`config.mk`:
```
export PLATFORM = ihp-sg13g2
export DESIGN_NAME = pair_framer_flat
export DESIGN_NICKNAME = d
export VERILOG_FILES = /design/src/rtl/pair_framer_if.sv /design/src/rtl/pair_framer.sv /design/src/flat_wrapper.sv
export SDC_FILE = /design/constraint.sdc
export NUM_CORES = 1
export LEC_CHECK = 0
export ABC_AREA = 1
export BUFFER_PORTS_ARGS = -buffer_cell sg13g2_buf_2
export CAP_MARGIN = 15
export CELL_PAD_IN_SITES_DETAIL_PLACEMENT = 1
export CELL_PAD_IN_SITES_GLOBAL_PLACEMENT = 1
export CORE_MARGIN = 24
export CORE_UTILIZATION = 46
export CTS_BUF_LIST = sg13g2_buf_4
export DETAILED_ROUTE_END_ITERATION = 16
export PLACE_DENSITY = 0.85
export SYNTH_ARGS = -nofsm -noshare
export SYNTH_HDL_FRONTEND = slang
export SYNTH_SLANG_ARGS = --single-unit
export TNS_END_PERCENT = 20
```
`constraint.sdc`:
```
create_clock -name clk -period 1 [get_ports clk]
set_clock_uncertainty 0.05 [all_clocks]
set_input_delay 0.15 -clock clk [delete_from_list [all_inputs] [get_ports clk]]
set_output_delay 0.15 -clock clk [all_outputs]
set_load 0.1 [all_outputs]
```
`src/rtl/pair_framer_if.sv`:
```
`default_nettype none
// ============================================================================
//  Module      : pair_framer_if
//  Description : Bus bundle for pair_framer. Carries the serial complex-sample
//                input handshake and the registered (X0, X1) pair output
//                handshake.
//                  master : the side that drives samples and consumes pairs
//                  slave  : the pair_framer itself
//                Signals:
//                  in_valid / in_ready / in_real / in_im    sample input
//                  pair_valid / pair_ready                  pair handshake
//                  X0_Real, X0_Im, X1_Real, X1_Im           pair operands
//                  pair_last                                last pair of frame
//  Revision    : 1.0  initial release
// ============================================================================
interface pair_framer_if #(
    parameter int DATA_W = 16
);
    logic              in_valid;
    logic              in_ready;
    logic [DATA_W-1:0] in_real;
    logic [DATA_W-1:0] in_im;
    logic              pair_valid;
    logic              pair_ready;
    logic [DATA_W-1:0] X0_Real;
    logic [DATA_W-1:0] X0_Im;
    logic [DATA_W-1:0] X1_Real;
    logic [DATA_W-1:0] X1_Im;
    logic              pair_last;

    modport master (
        output in_valid, in_real, in_im, pair_ready,
        input  in_ready, pair_valid, X0_Real, X0_Im, X1_Real, X1_Im, pair_last
    );

    modport slave (
        input  in_valid, in_real, in_im, pair_ready,
        output in_ready, pair_valid, X0_Real, X0_Im, X1_Real, X1_Im, pair_last
    );
endinterface
`default_nettype wire

```
`src/rtl/pair_framer.sv`:
```
`default_nettype none
// ============================================================================
//  Module      : pair_framer
//  Description : Groups a serial stream of complex samples into (X0, X1)
//                pairs for a combinational 2-point butterfly. One staging
//                register holds a pending X0, one pair register holds the
//                presented operands. Pairs are tagged with pair_last on the
//                final pair of each frame of PAIRS_PER_FRAME pairs.
//  Ports       : clk           clock, rising edge
//                rst           synchronous active-high reset
//                bus (slave)   sample input handshake + pair output handshake
//  Options     : PAIR_FRAMER_SCALE_EN - when defined, every component is
//                arithmetic-shifted right by one bit (floor divide by two)
//                on entry to the staging/pair register.
//  Revision    : 1.0  initial release
// ============================================================================
module pair_framer #(
    parameter int DATA_W          = 16,
    parameter int PAIRS_PER_FRAME = 4
) (
    input  wire          clk,
    input  wire          rst,
    pair_framer_if.slave bus
);

    localparam int c_CNT_W = (PAIRS_PER_FRAME > 1) ? $clog2(PAIRS_PER_FRAME) : 1;
    localparam logic [c_CNT_W-1:0] c_LAST = c_CNT_W'(PAIRS_PER_FRAME - 1);

    // State encoding: bit 1 doubles as pair_valid, and only FULL_X0 blocks input.
    localparam logic [1:0] c_EMPTY   = 2'b00;
    localparam logic [1:0] c_HAVE_X0 = 2'b01;
    localparam logic [1:0] c_FULL    = 2'b10;
    localparam logic [1:0] c_FULL_X0 = 2'b11;

    logic [1:0]         r_state;
    logic [DATA_W-1:0]  r_stage_re;
    logic [DATA_W-1:0]  r_stage_im;
    logic [DATA_W-1:0]  r_x0_re;
    logic [DATA_W-1:0]  r_x0_im;
    logic [DATA_W-1:0]  r_x1_re;
    logic [DATA_W-1:0]  r_x1_im;
    logic [c_CNT_W-1:0] r_cnt;

    logic               w_in_ready;
    logic               w_pair_valid;
    logic               w_accept;
    logic               w_handshake;
    logic [DATA_W-1:0]  w_in_re;
    logic [DATA_W-1:0]  w_in_im;

    // Optional 1-bit headroom guard; sign-replicating shift rounds toward -inf.
    function automatic logic [DATA_W-1:0] f_scale(input logic [DATA_W-1:0] v);
`ifdef PAIR_FRAMER_SCALE_EN
        return {v[DATA_W-1], v[DATA_W-1:1]};
`else
        return v;
`endif
    endfunction

    // Handshake outputs decode from the state register only.
    assign w_in_ready   = (r_state != c_FULL_X0);
    assign w_pair_valid = r_state[1];
    assign w_accept     = bus.in_valid & w_in_ready;
    assign w_handshake  = w_pair_valid & bus.pair_ready;
    assign w_in_re      = f_scale(bus.in_real);
    assign w_in_im      = f_scale(bus.in_im);

    always_ff @(posedge clk) begin
        if (rst) begin
            r_state    <= c_EMPTY;
            r_stage_re <= '0;
            r_stage_im <= '0;
            r_x0_re    <= '0;
            r_x0_im    <= '0;
            r_x1_re    <= '0;
            r_x1_im    <= '0;
            r_cnt      <= '0;
        end else begin
            if (w_handshake) begin
                r_cnt <= (r_cnt == c_LAST) ? '0 : r_cnt + 1'b1;
            end

            case (r_state)
                c_EMPTY: begin
                    if (w_accept) begin
                        r_stage_re <= w_in_re;
                        r_stage_im <= w_in_im;
                        r_state    <= c_HAVE_X0;
                    end
                end
                c_HAVE_X0: begin
                    if (w_accept) begin
                        r_x0_re <= r_stage_re;
                        r_x0_im <= r_stage_im;
                        r_x1_re <= w_in_re;
                        r_x1_im <= w_in_im;
                        r_state <= c_FULL;
                    end
                end
                c_FULL: begin
                    // Any accepted sample here is the X0 of the next pair.
                    if (w_accept) begin
                        r_stage_re <= w_in_re;
                        r_stage_im <= w_in_im;
                    end
                    case ({w_handshake, w_accept})
                        2'b11:   r_state <= c_HAVE_X0;
                        2'b10:   r_state <= c_EMPTY;
                        2'b01:   r_state <= c_FULL_X0;
                        default: r_state <= c_FULL;
                    endcase
                end
                default: begin // c_FULL_X0: staged X0 is kept across the handshake
                    if (w_handshake) begin
                        r_state <= c_HAVE_X0;
                    end
                end
            endcase
        end
    end

    assign bus.in_ready   = w_in_ready;
    assign bus.pair_valid = w_pair_valid;
    assign bus.X0_Real    = r_x0_re;
    assign bus.X0_Im      = r_x0_im;
    assign bus.X1_Real    = r_x1_re;
    assign bus.X1_Im      = r_x1_im;
    // The counter only moves on a handshake, so this stays stable while presented.
    assign bus.pair_last  = (r_cnt == c_LAST);

endmodule
`default_nettype wire
```
`src/flat_wrapper.sv`:
```
// flat-port wrapper written by rule: the top's interface ports become plain ports
module pair_framer_flat 
#(
    parameter int DATA_W          = 16,
    parameter int PAIRS_PER_FRAME = 4
)
  (clk, rst, bus_in_valid, bus_in_real, bus_in_im, bus_pair_ready, bus_in_ready, bus_pair_valid, bus_X0_Real, bus_X0_Im, bus_X1_Real, bus_X1_Im, bus_pair_last);
  pair_framer_if #(.DATA_W(DATA_W)) bus_i ();
  input  wire clk;
  input  wire rst;
  input wire logic [$bits(bus_i.in_valid)-1:0] bus_in_valid;
  input wire logic [$bits(bus_i.in_real)-1:0] bus_in_real;
  input wire logic [$bits(bus_i.in_im)-1:0] bus_in_im;
  input wire logic [$bits(bus_i.pair_ready)-1:0] bus_pair_ready;
  output wire logic [$bits(bus_i.in_ready)-1:0] bus_in_ready;
  output wire logic [$bits(bus_i.pair_valid)-1:0] bus_pair_valid;
  output wire logic [$bits(bus_i.X0_Real)-1:0] bus_X0_Real;
  output wire logic [$bits(bus_i.X0_Im)-1:0] bus_X0_Im;
  output wire logic [$bits(bus_i.X1_Real)-1:0] bus_X1_Real;
  output wire logic [$bits(bus_i.X1_Im)-1:0] bus_X1_Im;
  output wire logic [$bits(bus_i.pair_last)-1:0] bus_pair_last;
  assign bus_i.in_valid = bus_in_valid;
  assign bus_i.in_real = bus_in_real;
  assign bus_i.in_im = bus_in_im;
  assign bus_i.pair_ready = bus_pair_ready;
  assign bus_in_ready = bus_i.in_ready;
  assign bus_pair_valid = bus_i.pair_valid;
  assign bus_X0_Real = bus_i.X0_Real;
  assign bus_X0_Im = bus_i.X0_Im;
  assign bus_X1_Real = bus_i.X1_Real;
  assign bus_X1_Im = bus_i.X1_Im;
  assign bus_pair_last = bus_i.pair_last;
  pair_framer #(.DATA_W(DATA_W), .PAIRS_PER_FRAME(PAIRS_PER_FRAME)) u_core (.clk(clk), .rst(rst), .bus(bus_i));
endmodule
```
Word-level counts from Yosys, hierarchy flattened
Index checks and enable logic that the tools add are counted.
{"block": "totals", "reg_bits": 100, "in_bits": 36, "out_inout_bits": 67, "word_cells": 32}
{"block": "classes", "addsub": 1, "eq_ne": 9, "n_mux": 6, "bitwise": 2, "n_reduce_logical": 6}
{"op": "2-bit case mux with 3 select lines", "count": 2}
{"op": "2-bit == test (second input constant)", "count": 4}
{"op": "2-bit 2-to-1 mux", "count": 4}
{"op": "2-bit by 1-bit == test with 1-bit output (second input constant)", "count": 2}
{"op": "2-bit by 1-bit inequality test with 1-bit output (second input constant)", "count": 2}
{"op": "2-bit AND reduction", "count": 2}
{"op": "4-bit nonzero test", "count": 1}
{"op": "3-bit AND reduction", "count": 1}
{"op": "2-bit by 1-bit adder with 2-bit output (second input constant)", "count": 1}
{"op": "1-bit bitwise AND", "count": 2}
{"op": "2-bit logical NOT", "count": 1}
{"op": "2-bit inequality test (second input constant)", "count": 1}
{"op": "2-bit OR reduction", "count": 1}

Depth between registers and ports, before layout
Gate-level depths: netlist (run 1).
{"block": "logic_depth", "ltp_word": 5, "depth_mapped": 7, "depth_no_buf": 5}

Least setup slack after synthesis (run 1)
No wires, ideal clock.
{"block": "synth_timing", "path_kind": "flip-flop to output port", "startpoint": "register u_core.r_state[1]", "endpoint": "output port bus_in_ready", "t_arrival_ns": 1.175, "required_time_ns": 0.800, "setup_slack_ns": -0.375, "path_stages_with_launch": 2, "n_path_buf": 0, "cell_sequence": "dfrbpq_1 -> nand2_1"}
{"block": "synth_via", "elab_chain_len": 1}
{"item": "start: declaration", "line": "pair_framer.sv:35", "source": "logic [1:0] r_state;"}
{"item": "start signal: assignment", "line": "pair_framer.sv:70", "source": "r_state <= c_EMPTY;"}
{"item": "start signal: assignment", "line": "pair_framer.sv:88", "source": "r_state <= c_HAVE_X0;"}
{"item": "start signal: assignment", "line": "pair_framer.sv:97", "source": "r_state <= c_FULL;"}
{"item": "2-bit inequality test", "line": "pair_framer.sv:61", "source": "assign w_in_ready = (r_state != c_FULL_X0);"}
{"item": "end: declaration", "line": "flat_wrapper.sv:15", "source": "output wire logic [$bits(bus_i.in_ready)-1:0] bus_in_ready;"}
Every way passes these cells.

Worst setup path after layout (run 1)
{"block": "layout_timing", "startpoint": "register u_core.r_state[1]", "endpoint": "register u_core.r_x0_im[14] (netlist: u_core.bus.X0_Im[14])"}
{"block": "layout_via", "elab_chain_len": 3, "elab_cells_between_ends": 4, "classes_between": "eq/ne: 2; bitwise: 1; reduce/logical: 1"}
{"item": "2-bit inequality test", "line": "pair_framer.sv:61"}
{"item": "1-bit bitwise AND", "line": "pair_framer.sv:63", "source": "assign w_accept = bus.in_valid & w_in_ready;"}
{"item": "2-bit AND reduction (no line) (*)"}
{"item": "end signal: assignment", "line": "pair_framer.sv:94", "source": "r_x0_im <= r_stage_im;"}
{"item": "end: declaration", "line": "pair_framer.sv:39", "source": "logic [DATA_W-1:0] r_x0_im;"}
Mark *: on every way between the ends. The rest lies on a longest branch, timed or not.
A chain may end at the register's enable or synchronous reset.

==> results.md, run 1 <==
- The most common cell in the netlist is nand2_2.
- For this run, the total global-route usage over all layers was measured as 7.166%.
- The cell area after placement is 11,750 um^2.
- The internal power of the cells totals 7.234 mW.
- The number of cells on the worst reg-to-reg path is 8.
- Dividing the detail-routed wire length by the instance count gives 25.14 um.
- The area occupied by registers is 4906 um^2.
- The slew at the pin with the worst max-slew slack is 0.2276 ns.
- The number of well taps is 0.
- The leakage component of the power is 526.3 nW.
- The total congestion overflow after global routing is 0.
- The setup slack after layout is 0.001331 ns.
- The clock network burns 16.8% of the power.
- The first detailed-routing pass took 4 iterations.
- The maximum buffer depth of the clock tree is 2.
- The time the final worst path needs with I/O delays and setup is 0.9987 ns.
- The initial DRC count is 239.
- The worst setup path is captured at a flop.
- Setup violations remaining at the end of the flow were counted as 0.
- The clock buffer count from CTS is 17.
- The number of port buffers is 102.
- STA puts the critical path data required time at 1.13 ns.
- The detailed router placed 4,170 vias in this run.
- The worst hold path class is input pin to flop.
- CTS placed an instance of buf_4 at the clock tree root.
- Setup repair after global routing could not meet its margin everywhere.
- The die covers 39,040 um^2.
- The repair_antennas step left the layout with diodes totalling 0.
- The vertical die dimension is 197.6 um.
- STA classifies the critical path startpoint as a flop.
- The switching share of power is 23.36%.
- Across the run, the number of max-cap violations was 0.
- From synthesis to final layout, the design area changed by 28.93%.
- In the post-synthesis netlist, the biggest area contributors are dfrbpq_1 48%, nand2_2 11%, nand2b_2 8.5%, nor2b_2 7.5%, buf_16 5.3%.
- Of all nets on the critical path, the largest fanout is 6.
- The hold violation count in the final report came to 0.
- The number of nets still failing antenna checks after routing is 0.
- The number of pins exceeding their max-slew limit in the final report came to 0.
- VDD sags by at most 13,620 uV.
- Summing all non-filler instances in the final layout gives an area of 13,270 um^2.
- The congestion estimate from routability-driven global placement came to 0.5343.
- For this configuration, the core starts out at a cell density of 48.00%.
- The area of combinational cells with multiple inputs is 4148 um^2.
- The synthesized design contains 100 register bits.
- The share of post-route cells with drive strength above 1 is 49.59%.
- The number of primary I/O pins is 103.
- After clock tree synthesis, the clock-pin slew on the worst setup and hold paths is 0.05 ns.
- The dominant register cell in the synthesized netlist is dfrbpq_1.
- The worst setup path is of the flop to flop kind.
- dfrbpq_1 takes more of the synthesized area than any other cell.
- The number of rows created at floorplan is 38.
- Per report_power, the sequential group accounts for 61.6% of the total.
- The number of max-fanout violations in the final report is 1.
- The CTS tree is done.
- The number of distinct library cell variants in the gate-level netlist after synthesis is 21.
- The final reports fail on fanout limit.
- Data arrives at the worst endpoint at 1.13 ns.
- Derived from the worst setup path, the maximum achievable clock frequency is 1.001 GHz.
- The via count of the first global-routing pass was 4,575.
- For this design the ratio of total power to cell area is 711.3 nW/um^2.
- Of the post-synthesis cell area, the dominant cell type holds 47.59%.
- The share of the yosys chip area belonging to registers is 47.59%.
- CTS built an H-tree with a depth of 4.
- The headroom to the max-slew limit is 90.92%.
- For this run, design rule violations remaining after detail routing come to 0.
- The routed design has 21.70 mm of wire.
- The core region area is 21,440 um^2.
- The sink count of the clock tree is 100.
- Synthesis handed over a netlist of 572 instances.
- The number of antenna violations at the first check in global routing is 0.
- The insertion delay to the later sink of the worst-skew pair is 0.31 ns.
- The post-place setup slack is -0.07636 ns.
- The cell depth of the worst hold path is 3.
- The global-route wire length before repair is 31.35 mm.
- Once detailed placement completed, the half-perimeter wirelength came to 16.46 mm.
- For this run, the number of Yosys warnings is 1.
- The reported net switching power is 2.205 mW.
- The run finished, with violations left.
- Ranked by instance count, the synthesized netlist is headed by 101 x nand2_2, 100 x dfrbpq_1, 65 x inv_1, 65 x nor2_1, 61 x nor2b_2.
- The mapped netlist covers 10,290 um^2.
- For this run, the post-layout net count is 889.
- Entering global routing, the biggest net connects 17 pins.
- A synthesized cell averages 17.99 um^2.
- Measured along the x axis, the die boundary spans 197.6 um.
- In this run, the combinational gates consume 21.5% of the power.
- Counting the fill cells in the layout gives 1,393.
- The via count normalized by instance count is 4.832.
- After layout, the worst path uses 99.87% of the clock period.
-- cell type report --
| cell class | count | area share (%) |
|---|---|---|
| Sequential cell | 100 | 36.97 |
| Clock inverter | 12 | 0.4922 |
| Multi-Input combinational cell | 371 | 31.26 |
| Inverter | 68 | 2.926 |
| Timing Repair Buffer | 195 | 21.03 |
| Clock buffer | 17 | 1.859 |
| Tie cell | 100 | 5.469 |
-- worst max-delay path: stages (launching register included) --
cell and delay, ns:
dfrbpq_2 0.21, inv_4 0.03, nand3_1 0.09, buf_4 0.11
buf_16 0.09, buf_16 0.08, buf_16 0.07, nand2b_1 0.04
nor2b_2 0.11
-- registers in the layout, summed over array words and instances (netlist names) --
register	count
u_core.r_stage_im	16
u_core.r_cnt	2
u_core.bus.X0_Real	16
u_core.bus.X1_Im	16
u_core.bus.X1_Real	16
u_core.bus.X0_Im	16
u_core.r_state	2
u_core.r_stage_re	16
-- worst paths after layout --
check	from	to	slack (ns)
max	u_core.r_state[1]	u_core.bus.X0_Im[14]	0.001
min	bus_in_real[9]	u_core.r_stage_re[9]	0.03
max reg2reg	u_core.r_state[1]	u_core.bus.X0_Im[14]	0.001
min reg2reg	u_core.r_cnt[0]	u_core.r_cnt[0]	0.27
-- cell families (layout without fill, tap and decap cells) --
group	count (synthesis)	count (layout)	synth area share, %
DFF	100	100	47.59
AOI/OAI and AO/OA	3	3	0.2644
other	1	100	0.07051
and+or+nand+nor	368	368	39.91
buffers and inverters	100	292	12.16
-- through the flow --
| step | instances | hold slack, ns | power (mW) | setup TNS [ns] | utilization (%) |
|---|---|---|---|---|---|
| 6_report | 863 | 0.03220 | 9.440 | 0 | 61.89 |
| 5_1_grt | 863 | -0.0005687 | 9.788 | -0.6270 | 61.89 |
| 4_1_cts | 842 | 0.0003413 | 9.315 | -0.02311 | 58.06 |
| 3_5_place_dp | 793 | 0.2449 | 7.684 | -2.096 | 54.78 |
| 3_3_place_gp | 793 | 0.2387 | 7.628 | -1.240 | 54.78 |
| 2_1_floorplan | 671 | 0.2152 | 7.360 | 0 | - |
-- routing by layer --
metal | part of all wire (%) | GRT usage (%) | wire length (um) | vias up
Metal2 | 58 | 18.79 | 12690 | 1870
Metal3 | 39 | 10.76 | 8502 | 56
Metal5 | 0 | 0 | 0 | -
Metal4 | 2.3 | 0 | 505 | 0
Metal1 | - | - | - | 2244
-- what timing repair did --
item / 4_1_cts / 5_1_grt
pin swaps: 1 / 1
gates resized for setup: 10 / 74
setup buffers: 1 / 10
setup endpoints to repair: 71 / 112
hold buffers: 19 / 11
cloned: 0 / 0
endpoints found under the hold margin: 19 / 16
-- power by group through the flow --
stage / combinational (mW) / clock, mW / sequential, mW
2_1_floorplan: 0.939 / 0 / 6.42
3_3_place_gp: 1.75 / 0 / 5.88
3_5_place_dp: 1.79 / 0 / 5.89
4_1_cts: 1.86 / 1.64 / 5.81
5_1_grt: 2.16 / 1.80 / 5.83
6_report: 2.03 / 1.59 / 5.82
-- cells in the final DEF (no fill, tap or decap) --
cell and n:
a21oi_1 2, buf_1 17, buf_16 10, buf_2 78, buf_4 61, buf_8 16, dfrbpq_1 96, dfrbpq_2 4
dlygate4sd3_1 30, inv_1 76, inv_2 1, inv_4 3, nand2_1 33, nand2_2 102, nand2b_1 5, nand2b_2 61
nand3_1 2, nor2_1 65, nor2b_1 5, nor2b_2 62, nor3_1 3, nor3_2 30, o21ai_1 1, tiehi 100
Note: power is estimated with default switching activity, not from simulation.
==> inputs of run 2 (changes only) <==
Settings changed: CTS_BUF_LIST sg13g2_buf_4 to sg13g2_buf_8.
==> results.md, run 2 (same netlist as run 1, synthesis figures left out) <==
- The flow ran to the end, but the final reports show violations.
- The final reports fail on fanout limit.
- The worst register-to-register path ends at u_core.bus.X1_Real[5].
- The final instance area is 12,480 um^2 (-6.0%).
- The number of rows created at floorplan is 38 (unchanged).
- The number of primary I/O pins is 103 (unchanged).
- The cell area power density is 800.6 nW/um^2 (+13%).
- The number of antenna violations at the first check in global routing was 0 (unchanged).
- The sort of element at the end of the critical path is a flop.
- The clock network fraction of design power is 23.1% (+6.3 points).
- The final clock period utilization by the worst path came to 98.26% (-1.6 points).
- The share of post-route cells with drive strength above 1 is 51.27% (+1.7 points).
- The startpoint identified for the worst hold timing path is bus_in_real[15].
- The global router's overall resource usage is 6.997% (-0.17 points).
- The fmax is 1.018 GHz (+1.6%).
- The area of combinational cells with multiple inputs came to 4148 um^2 (unchanged).
- The worst hold path terminates at u_core.r_stage_re[15].
- The via count of the first global-routing pass is 4,486 (-1.9%).
- The wire length after detailed routing is 20.09 mm (-7.4%).
- The headroom to the max-slew limit came to 90.34% (-0.58 points).
- The clock-pin transition on the worst setup and hold timing paths is 0.03 ns (-0.02 ns).
- The number of nets still failing antenna checks after routing came to 0 (unchanged).
- The detail-routed net length per standard cell came to 24.35 um (-3.2%).
- The number of pins exceeding their max-slew limit in the final report was 0 (unchanged).
- The via count normalized by instance count is 4.785 (-0.96%).
- The area occupied by registers was 4903 um^2 (about the same).
- The number of nets at the end of the flow is 851 (-4.3%).
- The cell count after placement came to 793 (unchanged).
- The number of well taps is 0 (unchanged).
- The count of final setup violators is 0 (unchanged).
- TritonCTS built the clock tree.
- The insertion delay to the later sink of the worst-skew pair is 0.23 ns (-0.08 ns).
- The top cell types in the final layout, fill and taps aside, are 114 x buf_2, 102 x nand2_2, 100 x tiehi, 98 x dfrbpq_1, 77 x inv_1.
- The leakage component of the power came to 564.4 nW (+7.2%).
- The cell area after placement came to 11,750 um^2 (unchanged).
- The critical path starts at u_core.r_state[1].
- The number of iterations in the first detailed-routing pass is 4 (unchanged).
- The time the final worst path needs with I/O delays and setup is 0.9826 ns (-0.01604 ns).
- The buffer cell driving the clock tree root is buf_8.
- The reported net switching power came to 2.256 mW (+2.3%).
- The total power was 9.989 mW (+5.8%).
- The number of port buffers is 102 (unchanged).
- The length in cells of the worst reg-to-reg path is 8 (unchanged).
- The area growth from synthesis to layout is 21.21%.
- The clock buffer count from CTS is 17 (unchanged).
- The hold slack was 0.07017 ns (+0.03798 ns).
- The core region area is 21,440 um^2 (unchanged).
- The type of origin of the critical path is a flop.
- The starting density of the core is 48.00% (unchanged).
- The total die area is 39,040 um^2 (unchanged).
- The sum of net half-perimeters after detailed placement came to 16.46 mm (unchanged).
- Setup repair after global routing could not meet its margin everywhere.
- The fraction of power consumed by sequential logic came to 58.4% (-3.2 points).
- The required arrival time at the worst endpoint was 1.07 ns (-0.06 ns).
- The worst register-to-register path begins at u_core.r_state[1].
- The largest net degree at the start of global routing is 17 (unchanged).
- The depth of the CTS H-tree is 4 (unchanged).
- The combinational fraction of design power is 18.5% (-3.0 points).
- The worst voltage drop across the vdd grid is 12,420 uV (-8.8%).
- The cell depth of the worst hold path is 3 (unchanged).
- The total number of vias was 3,948 (-5.3%).
- The path type of the worst setup path is flop to flop.
- The largest individual stage delay along the critical path comes from the cell dfrbpq_2.
- The internal cell power is 7.732 mW (+6.9%).
- The hold-fix buffer count after cts is 0 (-19).
- The signal on the critical path passes through inv_4, nand3_1, buf_4, buf_16, buf_8, buf_4, nand2b_2, nor2b_2.
- The hold violation count in the final report is 0 (unchanged).
- The largest fanout of any net on the critical path is 7 (+1).
- The number of non-filler instances in the completed layout came to 825 (-4.4%).
- The floorplan die width is 197.6 um (unchanged).
- The worst hold path class is input pin to flop.
- The slew at the pin with the worst max-slew slack is 0.2421 ns (+0.01454 ns).
- The slack of the worst reg-to-reg path is 0.02 ns (+0.02 ns).
- The sink count of the clock tree is 100 (unchanged).
- The total of fill cells in the finished design is 1,445 (+3.7%).
- The maximum buffer depth of the clock tree came to 2 (unchanged).
- The total congestion overflow after global routing was 0 (unchanged).
- The summed negative setup slack over all endpoints is 0 ns (unchanged).
- The delay of the slowest critical-path stage was 0.20 ns (about the same).
- The max capacitance violation total is 0 (unchanged).
- The number of max-fanout violations in the final report is 1 (unchanged).
- The vertical die dimension is 197.6 um (unchanged).
- The initial DRC count is 126 (-47%).
- The most frequent standard cell in the layout excluding fill and tap cells is buf_2.
- By instance count, the cell type seen most on the critical path is buf_4.
- The arrival time at the worst endpoint is 1.05 ns (-0.08 ns).
- The switching share of power is 22.59% (-0.77 points).
- The DRC violation count after routing was 0 (unchanged).
- The number of diodes is 0 (unchanged).
- The global-route wire length before repair is 30.69 mm (-2.1%).
- The final weighted congestion in routability-driven placement is 0.5343 (unchanged).
[run 2: cell count changes in the layout (fill, tap and decap cells not counted)]
cell | previous run | this run
buf_2 | 78 | 114
buf_8 | 16 | 33
dlygate4sd3_1 | 30 | 0
buf_4 | 61 | 12
inv_2 | 1 | 0
dfrbpq_1 | 96 | 98
dfrbpq_2 | 4 | 2
buf_16 | 10 | 4
buf_1 | 17 | 11
inv_1 | 76 | 77
[run 2: worst max path at each step]
stage | endpoint | slack [ns] | depth (start not counted)
2_1_floorplan | u_core.bus.X0_Im[0] | 0.01 | 7
3_3_place_gp | u_core.bus.X1_Real[2] | -0.04 | 7
3_5_place_dp | u_core.bus.X0_Im[14] | -0.08 | 7
4_1_cts | u_core.bus.X0_Im[14] | 0.004 | 8
5_1_grt | u_core.bus.X1_Real[6] | -0.03 | 8
6_report | u_core.bus.X1_Real[5] | 0.02 | 8
[run 2: routing by layer]
metal	global-route usage, %	routed length (um)
Metal4	0	101
Metal5	0	0
Metal3	10.47	8306
Metal2	18.39	11680
[run 2: critical path: cells and delay by family, from the launching register on]
family / cells / cell delay, ns
buf+inv: 5 / 0.40
simple gates: 3 / 0.22
flops: 1 / 0.20
[run 2: repair_timing]
action	4_1_cts	5_1_grt
gates resized for setup	5	25
endpoints found under the setup margin	69	76
setup buffers	1	2
gates cloned	0	0
pin swaps	1	0
[run 2: final cells by class]
| type | instances | area share (%) |
|---|---|---|
| inverter | 68 | 3.098 |
| timing repair buffer | 157 | 14.81 |
| sequential | 100 | 39.30 |
| clock buffer | 17 | 3.214 |
| tie | 100 | 5.817 |
| clock inverter | 12 | 0.5236 |
| multi-input combinational | 371 | 33.25 |
[run 2: power groups by stage]
stage | Combinational (mW) | Clock, mW | Sequential [mW]
2_1_floorplan | 0.939 | 0 | 6.42
3_3_place_gp | 1.75 | 0 | 5.88
3_5_place_dp | 1.79 | 0 | 5.89
4_1_cts | 1.81 | 2.39 | 5.84
5_1_grt | 1.97 | 2.52 | 5.85
6_report | 1.85 | 2.30 | 5.84
[run 2: metrics by stage]
step / util (%) / worst slack, ns
2_1_floorplan: - / 0.01249
3_3_place_gp: 54.78 / -0.04127
3_5_place_dp: 54.78 / -0.07636
4_1_cts: 57.13 / 0.003721
5_1_grt: 58.18 / -0.02539
6_report: 58.18 / 0.01737
==> inputs of run 3 (changes only) <==
Settings changed: ABC_AREA 1 to unset, CELL_PAD_IN_SITES_DETAIL_PLACEMENT 1 to 0, PLACE_DENSITY 0.85 to 0.87, SETUP_SLACK_MARGIN set to 0.4.
==> results.md, run 3 <==
- In this run the most critical hold path is launched from bus_in_im[2].
- The share of the yosys chip area belonging to registers is 61.48% (+14 points).
- The insertion delay to the later sink of the worst-skew pair is 0.23 ns (about the same).
- The critical path in this run is classified as flop to flop.
- The wire length after detailed routing is 15.44 mm (-23%).
- The starting density of the core is 47.14% (-0.86 points).
- The area share of the largest cell type after synthesis is 61.48% (+14 points).
- The number of nets still failing antenna checks after routing is 0 (unchanged).
- The total die area is 32,260 um^2 (-17%).
- The number of synthesized register bits is 100 (unchanged).
- The final instance area was 11,650 um^2 (-6.6%).
- The floorplan die width came to 179.6 um (-9.1%).
- The count of final setup violators is 0 (unchanged).
- The total power came to 9.022 mW (-9.7%).
- The number of pins exceeding their max-slew limit in the final report is 0 (unchanged).
- The per-instance average area after synthesis is 21.71 um^2 (+21%).
- Ranked by instance count, the synthesized netlist is headed by 100 x dfrbpq_1, 66 x nand2_1, 65 x nor2b_1.
- The number of port buffers is 102 (unchanged).
- The time the final worst path needs with I/O delays and setup is 0.9582 ns (-0.02442 ns).
- The type of origin of the critical path is a flop.
- Among all flip-flop cells after synthesis, the most frequent one is dfrbpq_1.
- The hold slack came to 0.04734 ns (-0.02283 ns).
- The number of rows created at floorplan came to 34 (-11%).
- The largest fanout of any net on the critical path was 6 (-1).
- The most critical setup path has its endpoint at u_core.bus.X0_Real[1].
- The number of iterations in the first detailed-routing pass is 4 (unchanged).
- The fmax is 1.044 GHz (+2.5%).
- The required arrival time at the worst endpoint is 1.05 ns (-0.02 ns).
- The final clock period utilization by the worst path is 95.82% (-2.4 points).
- The sort of element at the end of the critical path is a flop.
- The critical register-to-register path startpoint is u_core.r_state[1].
- The cell area power density is 774.7 nW/um^2 (-3.2%).
- The number of distinct library cell variants in the gate-level netlist after synthesis is 18 (-14%).
- The final weighted congestion in routability-driven placement is 0.5149 (-3.6%).
- In the post-synthesis netlist, the biggest area contributors are dfrbpq_1 61%, mux2_1 15%, nor2b_1 7.4%, nand2_1 6.0%, a21oi_1 3.8%.
- The number of warning messages in the yosys log is 1 (unchanged).
- The number of primary I/O pins is 103 (unchanged).
- The cell area after synthesis was 7969 um^2 (-23%).
- The via count of the first global-routing pass came to 3,377 (-25%).
- The slack of the worst reg-to-reg path was 0.04 ns (+0.02 ns).
- The cell count after synthesis is 367 (-36%).
- The most common cell in the netlist is dfrbpq_1.
- The sink count of the clock tree is 100 (unchanged).
- After synthesis, the largest family of logic cells by area is multiplexers.
- The length in cells of the worst reg-to-reg path is 5 (-3).
- The number of well taps is 0 (unchanged).
- The clock-pin transition on the worst setup and hold timing paths is 0.03 ns (about the same).
- The via count normalized by instance count is 4.848 (+1.3%).
- The maximum buffer depth of the clock tree is 2 (unchanged).
- The hold violation count in the final report is 0 (unchanged).
- The portion of netlist area occupied by mux cells is 14.57% (+15 points).
- The worst voltage drop across the vdd grid is 9829 uV (-21%).
- The largest net degree at the start of global routing is 17 (unchanged).
- The DRC violation count after routing is 0 (unchanged).
- The library cell used most frequently in the layout, excluding fill and tap cells, is tiehi.
- The cell area after placement came to 9736 um^2 (-17%).
- The number of max-fanout violations in the final report is 1 (unchanged).
- In the layout the commonest cells are 100 x tiehi, 76 x buf_2, 74 x dfrbpq_1, 64 x mux2_1, 62 x nor2b_1.
- The buffer cell driving the clock tree root is buf_8.
- From synthesis to final layout, the design area changed by 46.15%.
- The detail-routed net length per standard cell is 24.63 um (+1.1%).
- The endpoint identified for the worst register-to-register timing path is u_core.bus.X0_Real[1].
- The final design utilization is 68.90% (+11 points).
- The depth of the CTS H-tree is 4 (unchanged).
- The most area-hungry cell type in the Yosys netlist is dfrbpq_1.
- The slew at the pin with the worst max-slew slack was 0.2269 ns (-0.01523 ns).
- The leakage component of the power is 437.1 nW (-23%).
- The vertical die dimension is 179.6 um (-9.1%).
- The basic-gate share of the synthesized area counting and, or, nand and nor cells is 14.41% (-25 points).
- The CTS tree is done.
- The path class of the tightest hold or removal check is input pin to flop.
- The max capacitance violation total is 0 (unchanged).
- The final reports fail on fanout limit.
- The clock buffer count from CTS is 17 (unchanged).
- The headroom to the max-slew limit is 90.95% (+0.61 points).
- The number of diodes was 0 (unchanged).
- The run finished, with violations left.
- The share of the synthesized area in compound gates (AO/OA/AOI/OAI) is 3.757% (+3.5 points).
- The sum of net half-perimeters after detailed placement is 11.74 mm (-29%).
- The parity-gate share of the synthesized area counting xor and xnor cells was 0.3643% (+0.36 points).
- The launching instance or port of the critical path is u_core.r_state[1].
- The share of post-route cells with drive strength above 1 was 32.38% (-19 points).
- The number of nets at the end of the flow is 653 (-23%).
- The number of antenna violations at the first check in global routing is 0 (unchanged).
- The global-route wire length before repair is 23.20 mm (-24%).
- The total of fill cells in the finished design was 760 (-47%).
- The core region area is 16,900 um^2 (-21%).
- The total number of vias came to 3,040 (-23%).
- The global router's overall resource usage is 6.458% (-0.54 points).
- Setup repair after global routing could not meet its margin everywhere.
- The arrival time at the worst endpoint is 1.01 ns (-0.04 ns).
- The initial DRC count was 116 (-7.9%).
- The total congestion overflow after global routing is 0 (unchanged).
run 3: changes by cell type after synthesis, sizes merged:
cell    previous run  this run
and2               0         1
a21oi              2        33
nand2b            66         2
buf               32        26
nand3b             0         1
nand3              2         1
nor3              33         1
nor2b             67        65
nand2            135        66
xor2               0         2
nor2              65         3
inv               68         1
mux2               0        64
o21ai              1         0
run 3: area by class of cell:
| cell class | instances | area (um^2) | share of cell area [%] |
|---|---|---|---|
| sequential | 100 | 4946 | 42.47 |
| clock buffer | 17 | 401.0 | 3.443 |
| clock inverter | 12 | 65.32 | 0.5608 |
| inverter | 1 | 5.443 | 0.04674 |
| tie | 100 | 725.8 | 6.232 |
| multi-input combinational | 239 | 2723 | 23.38 |
| timing repair buffer | 158 | 2780 | 23.87 |
run 3: worst max-delay path, cell delays in order, from the launching register on:
cell and delay [ns]:
dfrbpq_2 0.18, nand3b_1 0.12, buf_4 0.13, buf_4 0.10, mux2_1 0.14, nor2b_1 0.10
run 3: power by group:
part	total, mW	internal, mW	switching [mW]
combinational	1.06	0.507	0.554
sequential	5.67	5.61	0.0626
clock	2.29	1.28	1.01
total	9.02	7.39	1.63
run 3: through the flow:
step / TNS [ns] / instances / setup WS, ns
after CTS: 0 / 624 / 0.03415
after global routing: -0.5433 / 627 / -0.03706
after floorplan: -6.365 / 466 / -0.1281
after global placement: -0.02067 / 590 / -0.008518
final: 0 / 627 / 0.04179
after detailed placement: -0.1549 / 590 / -0.02076
run 3: routing by layer:
layer / track usage [%] / vias to the layer above / wire length [um]
Metal5: 0 / - / 0
Metal2: 16.55 / 1326 / 8933
Metal4: 0 / 0 / 76
Metal1: - / 1698 / -
Metal3: 10.02 / 16 / 6431
run 3: repair_timing:
action | CTS | global route
setup buffers | 5 | 3
hold buffers | 0 | 0
resized for setup | 26 | 139
pin swaps | 2 | 11
endpoints found under the setup margin | 167 | 167
run 3: cells by family (layout without fill, tap and decap cells):
| family | count (synthesis) | in the layout |
|---|---|---|
| simple gates | 140 | 140 |
| flops | 100 | 100 |
| mux | 64 | 64 |
| compound gates | 33 | 33 |
| buf+inv | 27 | 188 |
| xor+xnor | 2 | 2 |
| other cells | 1 | 100 |
run 3: how the worst min path moves through the flow:
| stage | depth (start not counted) | slack, ns | endpoint |
|---|---|---|---|
| after detailed placement | 2 | 0.24 | u_core.r_stage_re[9] |
| after CTS | 3 | 0.03 | u_core.r_stage_im[13] |
| after floorplan | 2 | 0.21 | u_core.r_stage_im[0] |
| after global placement | 2 | 0.23 | u_core.r_stage_im[11] |
| after global routing | 3 | 0.03 | u_core.r_stage_im[10] |
| final | 3 | 0.05 | u_core.r_stage_im[2] |
